[config.mk]
export PLATFORM = asap7
export DESIGN_NAME = stream_upsizer_flat
export DESIGN_NICKNAME = d
export VERILOG_FILES = /design/src/rtl/stream_upsizer_if.sv /design/src/rtl/stream_upsizer.sv /design/src/flat_wrapper.sv
export SDC_FILE = /design/constraint.sdc
export NUM_CORES = 1
export LEC_CHECK = 0
export ABC_AREA = 1
export BUFFER_PORTS_ARGS = -buffer_cell BUFx4_ASAP7_75t_R
export CORE_AREA = 2 2 19.2 19.4
export CORNER = BC
export DETAILED_ROUTE_END_ITERATION = 7
export DIE_AREA = 0 0 21.2 21.4
export PLACE_DENSITY = 0.86
export SLEW_MARGIN = 40
export SYNTH_ARGS = -nofsm -noshare
export SYNTH_HDL_FRONTEND = slang
export SYNTH_SLANG_ARGS = --single-unit
[constraint.sdc]
# times in ps, capacitances in fF
create_clock -name clk -period 390 [get_ports clk]
set_clock_uncertainty 20 [all_clocks]
set_input_delay 0 -clock clk [delete_from_list [all_inputs] [get_ports clk]]
set_output_delay 0 -clock clk [all_outputs]
set_load 10 [all_outputs]
[src/rtl/stream_upsizer_if.sv]
// Stream upsizer port bundle: narrow input beats on the s_* side, packed
// words on the m_* side. The slave modport is the upsizer's own view; the
// master modport is the view of whatever drives and consumes it.
// Optional packet signals (s_last, m_keep, m_last) exist only when
// STREAM_UPSIZER_LAST_EN is defined.
interface stream_upsizer_if #(
    parameter int DWIDTH = 32,
    parameter int RATIO  = 4
);
    logic                      s_valid;
    logic [DWIDTH-1:0]         s_data;
    logic                      s_ready;
    logic                      m_valid;
    logic [DWIDTH*RATIO-1:0]   m_data;
    logic                      m_ready;
`ifdef STREAM_UPSIZER_LAST_EN
    logic                      s_last;
    logic [RATIO-1:0]          m_keep;
    logic                      m_last;
`endif

    modport slave (
        input  s_valid, s_data, m_ready,
`ifdef STREAM_UPSIZER_LAST_EN
        input  s_last,
        output m_keep, m_last,
`endif
        output s_ready, m_valid, m_data
    );

    modport master (
        output s_valid, s_data, m_ready,
`ifdef STREAM_UPSIZER_LAST_EN
        output s_last,
        input  m_keep, m_last,
`endif
        input  s_ready, m_valid, m_data
    );
endinterface

[src/rtl/stream_upsizer.sv]
// stream_upsizer: packs RATIO input beats of DWIDTH bits into one output
// word, lane k at bits [k*DWIDTH +: DWIDTH]. Beats accumulate in RATIO-1
// holding lanes; the completing beat goes straight into the output register
// together with the held lanes, so the word appears one edge after it.
// Optional feature macro: STREAM_UPSIZER_LAST_EN adds s_last/m_keep/m_last,
// letting a packet end close a partial word (unused upper lanes zeroed).
module stream_upsizer #(
    parameter int DWIDTH = 32,
    parameter int RATIO  = 4
) (
    input  logic             clk,
    input  logic             rst,
    stream_upsizer_if.slave  up_if
);
    localparam int              CW      = (RATIO > 2) ? $clog2(RATIO) : 1;
    localparam int              OW      = DWIDTH * RATIO;
    localparam logic [CW-1:0]   CNT_MAX = CW'(RATIO - 1);

    logic [CW-1:0]  cnt_q, cnt_d;
    logic           m_valid_q, m_valid_d;
    logic [OW-1:0]  m_data_q, m_data_d;
    logic [OW-1:0]  word_next;
    logic           s_ready_w;
    logic           accept;
    logic           complete;
    logic           acc_we;
    logic           end_of_word;
`ifdef STREAM_UPSIZER_LAST_EN
    logic [RATIO-1:0] m_keep_q, m_keep_d, keep_next;
    logic             m_last_q, m_last_d;
`endif

    // Input may advance whenever the output register is empty or draining.
    assign s_ready_w = ~m_valid_q | up_if.m_ready;
    assign accept    = up_if.s_valid & s_ready_w;
`ifdef STREAM_UPSIZER_LAST_EN
    assign end_of_word = (cnt_q == CNT_MAX) | up_if.s_last;
`else
    assign end_of_word = (cnt_q == CNT_MAX);
`endif
    assign complete  = accept & end_of_word;
    assign acc_we    = accept & ~end_of_word;

    // Per-lane holding registers and the lane mux that builds the next word:
    // held data below cnt, the live beat at cnt, zeros above it.
    for (genvar gi = 0; gi < RATIO; gi++) begin : g_lane
        if (gi < RATIO - 1) begin : g_acc
            logic [DWIDTH-1:0] acc_q;

            // Holding lane: captures a non-completing beat aimed at this lane.
            always_ff @(posedge clk) begin
                if (acc_we && (cnt_q == CW'(gi))) begin
                    acc_q <= up_if.s_data;
                end
            end

            assign word_next[gi*DWIDTH +: DWIDTH] =
                (cnt_q >  CW'(gi)) ? acc_q :
                (cnt_q == CW'(gi)) ? up_if.s_data : '0;
        end else begin : g_top
            // The top lane is only ever filled directly by the completing beat.
            assign word_next[gi*DWIDTH +: DWIDTH] =
                (cnt_q == CNT_MAX) ? up_if.s_data : '0;
        end
`ifdef STREAM_UPSIZER_LAST_EN
        assign keep_next[gi] = (CW'(gi) <= cnt_q);
`endif
    end

    // Next-state: load the output word on completion, otherwise advance the
    // lane counter and drop m_valid once the pending word is taken.
    always_comb begin
        cnt_d     = cnt_q;
        m_valid_d = m_valid_q;
        m_data_d  = m_data_q;
`ifdef STREAM_UPSIZER_LAST_EN
        m_keep_d  = m_keep_q;
        m_last_d  = m_last_q;
`endif
        if (complete) begin
            cnt_d     = '0;
            m_valid_d = 1'b1;
            m_data_d  = word_next;
`ifdef STREAM_UPSIZER_LAST_EN
            m_keep_d  = keep_next;
            m_last_d  = up_if.s_last;
`endif
        end else begin
            if (accept) begin
                cnt_d = cnt_q + CW'(1);
            end
            if (m_valid_q && up_if.m_ready) begin
                m_valid_d = 1'b0;
            end
        end
    end

    // Control and output registers; reset drops any partial word.
    always_ff @(posedge clk or posedge rst) begin
        if (rst) begin
            cnt_q     <= '0;
            m_valid_q <= 1'b0;
            m_data_q  <= '0;
`ifdef STREAM_UPSIZER_LAST_EN
            m_keep_q  <= '0;
            m_last_q  <= 1'b0;
`endif
        end else begin
            cnt_q     <= cnt_d;
            m_valid_q <= m_valid_d;
            m_data_q  <= m_data_d;
`ifdef STREAM_UPSIZER_LAST_EN
            m_keep_q  <= m_keep_d;
            m_last_q  <= m_last_d;
`endif
        end
    end

    assign up_if.s_ready = s_ready_w;
    assign up_if.m_valid = m_valid_q;
    assign up_if.m_data  = m_data_q;
`ifdef STREAM_UPSIZER_LAST_EN
    assign up_if.m_keep  = m_keep_q;
    assign up_if.m_last  = m_last_q;
`endif
endmodule

[src/flat_wrapper.sv]
// flat-port wrapper written by rule: the top's interface ports become plain ports
module stream_upsizer_flat 
#(
    parameter int DWIDTH = 32,
    parameter int RATIO  = 4
)
  (clk, rst, up_if_s_valid, up_if_s_data, up_if_m_ready, up_if_s_ready, up_if_m_valid, up_if_m_data);
  stream_upsizer_if #(.DWIDTH(DWIDTH), .RATIO(RATIO)) up_if_i ();
  input  logic clk;
  input  logic rst;
  input wire logic [$bits(up_if_i.s_valid)-1:0] up_if_s_valid;
  input wire logic [$bits(up_if_i.s_data)-1:0] up_if_s_data;
  input wire logic [$bits(up_if_i.m_ready)-1:0] up_if_m_ready;
  output wire logic [$bits(up_if_i.s_ready)-1:0] up_if_s_ready;
  output wire logic [$bits(up_if_i.m_valid)-1:0] up_if_m_valid;
  output wire logic [$bits(up_if_i.m_data)-1:0] up_if_m_data;
  assign up_if_i.s_valid = up_if_s_valid;
  assign up_if_i.s_data = up_if_s_data;
  assign up_if_i.m_ready = up_if_m_ready;
  assign up_if_s_ready = up_if_i.s_ready;
  assign up_if_m_valid = up_if_i.m_valid;
  assign up_if_m_data = up_if_i.m_data;
  stream_upsizer #(.DWIDTH(DWIDTH), .RATIO(RATIO)) u_core (.clk(clk), .rst(rst), .up_if(up_if_i));
endmodule
[asap7_excerpts/config.mk]
# Some lines of asap7/config.mk
# A value set with ?= is a default, which the design's own settings replace.
export DONT_USE_CELLS          = *x1p*_ASAP7* *xp*_ASAP7*
export DONT_USE_CELLS          += SDF* ICG*
export IO_PLACER_H             ?= M4
export IO_PLACER_V             ?= M5
export MIN_ROUTING_LAYER       ?= M2
export MIN_CLK_ROUTING_LAYER   ?= M4
export MAX_ROUTING_LAYER       ?= M7
[asap7_excerpts/tech.lef]
# Some lines of asap7/lef/asap7_tech_1x_201209.lef
LAYER M1
  TYPE ROUTING ;
  DIRECTION VERTICAL ;
  PITCH 0.036 ;
  WIDTH 0.018 ;
END M1
LAYER M2
  TYPE ROUTING ;
  DIRECTION HORIZONTAL ;
  WIDTH 0.018 ;
  PITCH 0.045 0.036 ;
END M2
LAYER M3
  TYPE ROUTING ;
  DIRECTION VERTICAL ;
  PITCH 0.036 ;
  WIDTH 0.018 ;
END M3
LAYER M4
  TYPE ROUTING ;
  DIRECTION HORIZONTAL ;
  PITCH 0.048 ;
  WIDTH 0.024 ;
END M4
LAYER M5
  TYPE ROUTING ;
  DIRECTION VERTICAL ;
  PITCH 0.048 ;
  WIDTH 0.024 ;
END M5
LAYER M6
  TYPE ROUTING ;
  DIRECTION HORIZONTAL ;
  PITCH 0.064 ;
  WIDTH 0.032 ;
END M6
LAYER M7
  TYPE ROUTING ;
  DIRECTION VERTICAL ;
  PITCH 0.064 ;
  WIDTH 0.032 ;
  TYPE ROUTING ;
  DIRECTION VERTICAL ;
END M7
# Some lines of asap7/lef/asap7sc7p5t_28_R_1x_220121a.lef
SITE asap7sc7p5t
  CLASS CORE ;
  SIZE 0.054 BY 0.270 ;
END asap7sc7p5t
[asap7_excerpts/setRC.tcl]
# Some lines of asap7/setRC.tcl
# kohm/um and fF/um, for estimates until the routed wires are extracted.
set_layer_rc -layer M2 -resistance 4.62311E-02 -capacitance 1.84542E-01
set_layer_rc -layer M3 -resistance 3.63251E-02 -capacitance 1.53955E-01
set_layer_rc -layer M4 -resistance 2.03083E-02 -capacitance 1.89434E-01
set_layer_rc -layer M5 -resistance 1.93005E-02 -capacitance 1.71593E-01
set_layer_rc -layer M6 -resistance 1.18619E-02 -capacitance 1.76146E-01
set_layer_rc -layer M7 -resistance 1.25311E-02 -capacitance 1.47030E-01
set_wire_rc -signal -resistance 3.23151E-02 -capacitance 1.73323E-01
set_wire_rc -clock -resistance 5.13971E-02 -capacitance 1.44549E-01
[asap7_excerpts/cells.lib]
/* Excerpt of the cell library that the flow read, with its values unchanged. Cells: for some kinds
   of gate, the type with the most instances after synthesis. It also covers part of the worst setup
   path after layout. Delay tables are given for some arcs of that path. The other tables are
   samples, cut to their first index points. Units and nominal conditions, the same in each file,
   are given once. Other cells, attributes and tables are omitted. */
/* asap7/lib/NLDM/asap7sc7p5t_AO_RVT_FF_nldm_211120.lib.gz */
library (asap7sc7p5t_AO_RVT_FF_nldm_211120) {
  delay_model : table_lookup;
  capacitive_load_unit (1,ff);
  leakage_power_unit : "1pW";
  time_unit : "1ps";
  voltage_unit : "1V";
  input_threshold_pct_fall : 50;
  input_threshold_pct_rise : 50;
  nom_temperature : 0;
  nom_voltage : 0.77;
  output_threshold_pct_fall : 50;
  output_threshold_pct_rise : 50;
  slew_lower_threshold_pct_fall : 10;
  slew_lower_threshold_pct_rise : 10;
  slew_upper_threshold_pct_fall : 90;
  slew_upper_threshold_pct_rise : 90;
  operating_conditions (PVT_0P77V_0C) {
    process : 1;
    temperature : 0;
    voltage : 0.77;
  }
  cell (AOI21x1_ASAP7_75t_R) {
    area : 0.11664;
    leakage_power () {
      value : 80.7926;
    }
    pin (Y) {
      direction : output;
      function : "(!A1 * !B) + (!A2 * !B)";
    }
    pin (A1) {
      direction : input;
      capacitance : 1.23979;
    }
    pin (A2) {
      direction : input;
      capacitance : 1.08977;
    }
    pin (B) {
      direction : input;
      capacitance : 1.24162;
    }
  }
}
/* asap7/lib/NLDM/asap7sc7p5t_INVBUF_RVT_FF_nldm_220122.lib.gz */
library (asap7sc7p5t_INVBUF_RVT_FF_nldm_211120) {
  lu_table_template (delay_template_7x7_x1) {
    variable_1 : input_net_transition;
    variable_2 : total_output_net_capacitance;
  }
  cell (BUFx6f_ASAP7_75t_R) {
    area : 0.1458;
    pin (Y) {
      direction : output;
      function : "A";
      timing () {
        related_pin : "A";
        timing_sense : positive_unate;
        timing_type : combinational;
        cell_rise (delay_template_7x7_x1) {
          index_1 ("5, 10, 20, 40, 80, 160, 320");
          index_2 ("2.88, 5.76, 11.52, 23.04, 46.08, 92.16, 184.32");
          values ( \
            "11.1796, 12.8783, 15.8158, 21.211, 31.6714, 52.4367, 93.878", \
            "12.7552, 14.4453, 17.3573, 22.7503, 33.1754, 54.0266, 95.4381", \
            "15.2904, 17.0001, 19.9247, 25.3504, 35.7968, 56.5456, 97.9057", \
            "18.7636, 20.5212, 23.5191, 28.9429, 39.4394, 60.216, 101.649", \
            "23.2679, 25.1298, 28.2278, 33.6601, 44.03, 64.9119, 106.453", \
            "28.7549, 30.8306, 34.1025, 39.6278, 50.11, 70.8639, 112.367", \
            "34.8474, 37.2272, 40.9109, 46.8083, 57.3144, 77.7961, 119.399" \
          );
        }
      }
    }
    pin (A) {
      direction : input;
      capacitance : 1.33316;
    }
  }
  cell (INVx1_ASAP7_75t_R) {
    area : 0.04374;
    leakage_power () {
      value : 32.6162;
    }
    pin (Y) {
      direction : output;
      function : "!A";
    }
    pin (A) {
      direction : input;
      capacitance : 0.683716;
    }
  }
}
/* asap7/lib/NLDM/asap7sc7p5t_OA_RVT_FF_nldm_211120.lib.gz */
library (asap7sc7p5t_OA_RVT_FF_nldm_211120) {
  lu_table_template (delay_template_7x7_x1) {
    variable_1 : input_net_transition;
    variable_2 : total_output_net_capacitance;
  }
  power_lut_template (power_template_7x7_x1) {
    variable_1 : input_transition_time;
    variable_2 : total_output_net_capacitance;
  }
  cell (OAI21x1_ASAP7_75t_R) {
    area : 0.11664;
    leakage_power () {
      value : 91.5746;
    }
    pin (Y) {
      direction : output;
      function : "(!A1 * !A2) + (!B)";
      timing () {
        related_pin : "A2";
        timing_sense : negative_unate;
        timing_type : combinational;
        cell_fall (delay_template_7x7_x1) {
          index_1 ("5, 10, 20, 40, 80, 160, 320");
          index_2 ("0.72, 1.44, 2.88, 5.76, 11.52, 23.04, 46.08");
          values ( \
            "6.1407, 7.62529, 10.5357, 16.291, 27.7669, 50.6991, 96.5487", \
            "7.03989, 8.62288, 11.5487, 17.3292, 28.7951, 51.7664, 97.5718", \
            "8.36556, 10.1542, 13.3661, 19.3591, 30.8321, 53.7934, 99.5353", \
            "10.1684, 12.3779, 16.1787, 22.8269, 34.9538, 57.8568, 103.512", \
            "12.2802, 15.118, 19.957, 28.0669, 41.8763, 65.9036, 111.606", \
            "14.4928, 18.3007, 24.6923, 35.2034, 52.0272, 79.6169, 127.832", \
            "16.2646, 21.3055, 29.7408, 43.5864, 65.4117, 99.0525, 155.253" \
          );
        }
      }
      internal_power () {
        related_pin : "B";
        when : "(!A1 * A2)";
        rise_power (power_template_7x7_x1) {
          index_1 ("5, 10, 20");
          index_2 ("0.72, 1.44");
          values ( \
            "0.448331, 0.457", \
            "0.437945, 0.443176", \
            "0.438069, 0.442039" \
          );
        }
      }
    }
    pin (A1) {
      direction : input;
      capacitance : 1.23921;
    }
    pin (A2) {
      direction : input;
      capacitance : 1.07892;
    }
    pin (B) {
      direction : input;
      capacitance : 1.37889;
    }
  }
}
/* asap7/lib/NLDM/asap7sc7p5t_SIMPLE_RVT_FF_nldm_211120.lib.gz */
library (asap7sc7p5t_SIMPLE_RVT_FF_nldm_250407) {
  cell (NOR2x1_ASAP7_75t_R) {
    area : 0.08748;
    cell_leakage_power : 45.8729;
    leakage_power () {
      value : 45.8729;
    }
    pin (Y) {
      direction : output;
      function : "(!A * !B)";
    }
    pin (A) {
      direction : input;
      capacitance : 1.08944;
    }
    pin (B) {
      direction : input;
      capacitance : 1.10419;
    }
  }
}
/* asap7/lib/NLDM/asap7sc7p5t_SEQ_RVT_FF_nldm_220123.lib */
library (asap7sc7p5t_SEQ_RVT_FF_nldm_220123) {
  lu_table_template (delay_template_7x7) {
    variable_1 : input_net_transition;
    variable_2 : total_output_net_capacitance;
  }
  power_lut_template (passive_power_template_7x1) {
    variable_1 : input_transition_time;
  }
  cell (DFFASRHQNx1_ASAP7_75t_R) {
    area : 0.37908;
    leakage_power () {
      value : 190.671;
    }
    pin (QN) {
      direction : output;
      function : "IQN";
      timing () {
        related_pin : "CLK";
        timing_sense : non_unate;
        timing_type : rising_edge;
        cell_fall (delay_template_7x7) {
          index_1 ("5, 10, 20, 40, 80, 160, 320");
          index_2 ("0.72, 1.44, 2.88, 5.76, 11.52, 23.04, 46.08");
          values ( \
            "36.5224, 40.4407, 46.7566, 56.3899, 71.9257, 99.6584, 153.253", \
            "38.0546, 41.9779, 48.2945, 57.9249, 73.4601, 101.169, 154.744", \
            "40.8568, 44.7739, 51.0991, 60.73, 76.2625, 103.966, 157.508", \
            "45.0069, 48.9207, 55.2367, 64.8754, 80.4174, 108.155, 161.747", \
            "50.5199, 54.4289, 60.7485, 70.3828, 85.9414, 113.695, 167.257", \
            "57.7569, 61.6462, 67.9493, 77.5765, 93.1119, 120.851, 174.49", \
            "66.8251, 70.6945, 76.9778, 86.5942, 102.135, 129.85, 183.41" \
          );
        }
      }
    }
    pin (CLK) {
      direction : input;
      capacitance : 0.503152;
      internal_power () {
        when : "(!D * !RESETN * !SETN * !QN)";
        rise_power (passive_power_template_7x1) {
          index_1 ("5, 10, 20");
          values ( \
            "0.3345, 0.32966, 0.324972" \
          );
        }
      }
    }
    pin (D) {
      direction : input;
      capacitance : 0.623429;
    }
    pin (RESETN) {
      direction : input;
      capacitance : 0.802909;
    }
    pin (SETN) {
      direction : input;
      capacitance : 1.16446;
    }
    ff (IQN,IQNN) {
      clear : "!SETN";
      clocked_on : "CLK";
      next_state : "!D";
      preset : "!RESETN";
    }
  }
}
# Use of the excerpt's cells after synthesis
[synth_cell_usage]
columns = ["cell_type", "n", "total_area_um2"]
rows = [
  ["OAI21x1", 450, 52.488],
  ["INVx1", 260, 11.372],
  ["DFFASRHQNx1", 131, 49.659],
  ["NOR2x1", 97, 8.486],
  ["AOI21x1", 96, 11.197],
  ["BUFx6f", 10, 1.458],
  ["types not in the excerpt (12)", 197, 39.512],
  ["all cells", 1241, 174.173],
]

# Slew, load and delay along the final worst setup path
# Extracted parasitics: loads include the wires, and delays are computed at the effective capacitance, not at the whole load.
[layout_path_start]
path_type = "reg2reg"
launch_clock_arrival_ps = 70.7
[layout_arcs]
columns = ["cell_type", "arc", "edge_in_out", "input_wire_delay_ps", "input_slew_ps", "fanout", "load_cap_fF", "arc_delay_ps"]
rows = [
  ["DFFASRHQNx1", "CLK to QN", "rise to fall", 0.0, 12.5, 2, 2.24, 46.1],
  ["OAI21x1", "A1 to Y", "fall to rise", 0.2, 24.0, 3, 4.71, 23.3],
  ["BUFx6f", "A to Y", "rise to rise", 1.3, 36.2, 66, 82.15, 36.1],
  ["BUFx6f", "A to Y", "rise to rise", 4.9, 100.6, 74, 92.24, 37.1],
  ["OAI21x1", "A2 to Y", "rise to fall", 67.9, 223.8, 1, 1.47, 19.6],
  ["OAI21x1", "B to Y", "fall to rise", 0.1, 35.3, 1, 0.91, 9.9],
  ["BUFx2", "A to Y", "rise to rise", 0.1, 29.8, 1, 0.99, 18.2],
]
[layout_capture]
t_arrival_ps = 335.6
required_time_ps = 428.4
path_slack_ps = 92.8

==> impl_metrics.env <==
export IMPL_synth_seq_cells=227
export IMPL_gp_congestion=0.543
export IMPL_final_nets=1826
export IMPL_crit_family="buffers and inverters"
export IMPL_p_total_uw=6090
export IMPL_yosys_warnings=1
export IMPL_power_frac_comb_pct=59.2
export IMPL_diodes=0
export IMPL_synth_ff_type="DFFASRHQNx1"
export IMPL_tritoncts="done"
export IMPL_yosysTopAreaCell="OAI21x1"
export IMPL_syn_area_um2=174
export IMPL_synthSimpleGateAreaFrac_pct=5.74
export IMPL_synthXorXnorAreaFrac_pct=0.0921
export IMPL_grt_max_degree=75
export IMPL_fp_dieH_um=21.4
export IMPL_setup_violations=0
export IMPL_period_minus_slack_ps=297
export IMPL_grt_pass1_wl_mm=6.52
export IMPL_placementRows=63
export IMPL_nFillCells=1252
export IMPL_synthAdderAreaFrac_pct=0
export IMPL_cts_htree_levels=1
export IMPL_ant_nets=0
export IMPL_final_max_slew_violation_count=0
export IMPL_worstSetupStartpointType="flop"
export IMPL_postSynthCellCount=1241
export IMPL_fmax_mhz=3360
export IMPL_die_w_um=21.2
export IMPL_synth_cells_most_frequent="OAI21x1 (450), INVx1 (260), DFFASRHQNx1 (131)"
export IMPL_post_route_drc_count=0
export IMPL_initial_core_util_pct=59.8
export IMPL_rsz0062_at_grt="no"
export IMPL_ys_types=18
export IMPL_cts_num_sinks=227
export IMPL_switchingPower_uw=2960
export IMPL_root_buffer="BUFx4"
export IMPL_p_leak_uw=0.104
export IMPL_path_buf_inv=3
export IMPL_synth_compound_area_share_pct=36.6
export IMPL_grt_overflow=0
export IMPL_cp_arrival_ps=336
export IMPL_pwr_share_seq_pct=27.5
export IMPL_first_pass_iters=4
export IMPL_drt_wl_total_mm=4.11
export IMPL_cpMostUsedCell="OAI21x1"
export IMPL_critPathSlowestCell="DFFASRHQNx1"
export IMPL_status="finished, final reports clean"
export IMPL_async_flop_share_pct=57.7
export IMPL_crit_required_ps=428
export IMPL_wl_per_cell_um=2.12
export IMPL_coreArea_um2=291
export IMPL_switching_share_pct=48.7
export IMPL_post_cts_setup_buffers=0
export IMPL_dp_hpwl_mm=2.45
export IMPL_avgSynthCellArea_um2=0.140
export IMPL_io_pins=166
export IMPL_hold_viol_final=0
export IMPL_cp_end_kind="flop"
export IMPL_grt_total_usage_pct=10.8
export IMPL_die_area_um2=454
export IMPL_synth_area_leaders="OAI21x1 (30%), DFFASRHQNx1 (29%), DFFHQNx1 (16%)"
export IMPL_fin_tns_setup_ps=0
export IMPL_internal_power_uw=3130
export IMPL_slew_headroom_pct=28.9
export IMPL_min_path_type="in2reg"
export IMPL_drive_gt1_share_pct=30.2
export IMPL_cts_buffers=26
export IMPL_synth_top_area_share_pct=30.1
export IMPL_crit_fanout=74
export IMPL_cap_violations=0
export IMPL_crit_chain="OAI21x1 > BUFx6f > BUFx6f > OAI21x1 > OAI21x1 > BUFx2"
export IMPL_path_clk_slew_ps=13
export IMPL_ys_seq_area_share_pct=44.6
export IMPL_tightest_slew_ps=228
export IMPL_grt_pass1_vias=12500
export IMPL_clockBufferDepth=3
export IMPL_whs_ps=2.30
export IMPL_critPathMaxStageDelay_ps=46
export IMPL_power_density_nw_per_um2=27500
export IMPL_drtIter0Drc=209
export IMPL_ir_drop_uv=14100
export IMPL_synth_comb_area_leader="compound AO/OA/AOI/OAI gates"
export IMPL_path_class="reg2reg"
export IMPL_syn_to_final_growth_pct=27.2
export IMPL_clockPowerShare_pct=13.3
export IMPL_vias=13200
export IMPL_clock_latency_ps=71
export IMPL_synth_most_common_cell="OAI21x1"
export IMPL_via_per_inst=6.82
export IMPL_port_buffers=165
export IMPL_fin_crit_sh_pct=76.2
state kept, by name (all words and copies together), names as in the netlist:
name	count
u_core.up_if.m_valid	1
u_core.cnt_q	2
u_core.up_if.m_data	128
u_core.g_lane.g_acc.acc_q	96
power by group through the flow:
stage / logic, uW / registers (uW) / clock network, uW
4_1_cts: 3590 / 1670 / 807
3_5_place_dp: 3380 / 1700 / 0
6_report: 3600 / 1680 / 809
3_3_place_gp: 3340 / 1690 / 0
5_1_grt: 3740 / 1690 / 837
2_1_floorplan: 2940 / 1680 / 0
layer usage:
| metal | vias up | share of wire, % | track usage [%] | wire, um |
|---|---|---|---|---|
| M7 | - | 0 | 0 | 0 |
| M1 | 4896 | - | - | - |
| M2 | 7304 | 32 | 22.7 | 1330 |
| M5 | 0 | 3.4 | 2.13 | 141 |
| M6 | 0 | 0 | 0 | 0 |
| M3 | 864 | 53 | 24.4 | 2180 |
| M4 | 137 | 11 | 3.01 | 453 |
repair_timing:
action / CTS / global route
resized for setup: 0 / 0
endpoints found under the hold margin: 356 / 2
hold buffers: 296 / 1
worst paths after layout:
check / from / to / slack (ps) / depth (start not counted)
setup / recovery: u_core.up_if.m_valid / u_core.up_if.m_data[41] / 93 / 6
hold / removal: up_if_s_data[29] / u_core.up_if.m_data[125] / 2 / 8
setup reg to reg: u_core.up_if.m_valid / u_core.up_if.m_data[41] / 93 / 6
hold reg to reg: u_core.g_lane[0].g_acc.acc_q[31] / u_core.up_if.m_data[31] / 22 / 3
max in group asynchronous: rst / u_core.up_if.m_data[103] / 243 / 9
min in group asynchronous: rst / u_core.up_if.m_data[30] / 4 / 8
stage by stage:
stage	setup WS (ps)	instances	utilization, %	instance area, um2
finish	92.8	1936	76.1	222
detailed placement	130	1591	66.1	192
floorplan	126	1371	-	180
global placement	132	1591	66.1	192
global route	102	1936	76.1	222
CTS	117	1935	76.1	221
cells in the final DEF (no fill, tap or decap), types with 3 or more instances in the layout:
cell	instances
AOI21x1	96
BUFx12	4
BUFx2	305
BUFx3	11
BUFx4	168
BUFx6f	10
BUFx8	33
DFFASRHQNx1	131
DFFHQNx1	96
INVx1	259
INVx2	3
NAND2x1	3
NAND2x2	6
NOR2x1	97
NOR2x2	3
OAI21x1	450
TIEHIx1	131
kinds of logic after synthesis:
kind of cell,Yosys count
AO/OA/AOI/OAI,546
AND/OR/NAND/NOR,109
flip-flops,227
buffers and inverters,357
other,1
XOR/XNOR,1
layout make-up:
type	count	area (um2)	area share, %
sequential	227	77.7	35.0
multi-input combinational	656	73.9	33.4
timing repair buffer	484	41.3	18.7
inverter	264	11.7	5.26
clock buffer	48	7.60	3.43
tie	131	5.73	2.59
tap	126	3.67	1.66
worst register-to-register path: stages (launching register included):
cell and delay, ps:
DFFASRHQNx1 46, OAI21x1 23, BUFx6f 37, BUFx6f 42
OAI21x1 88, OAI21x1 10, BUFx2 18
Power figures use the tool's default switching activity.
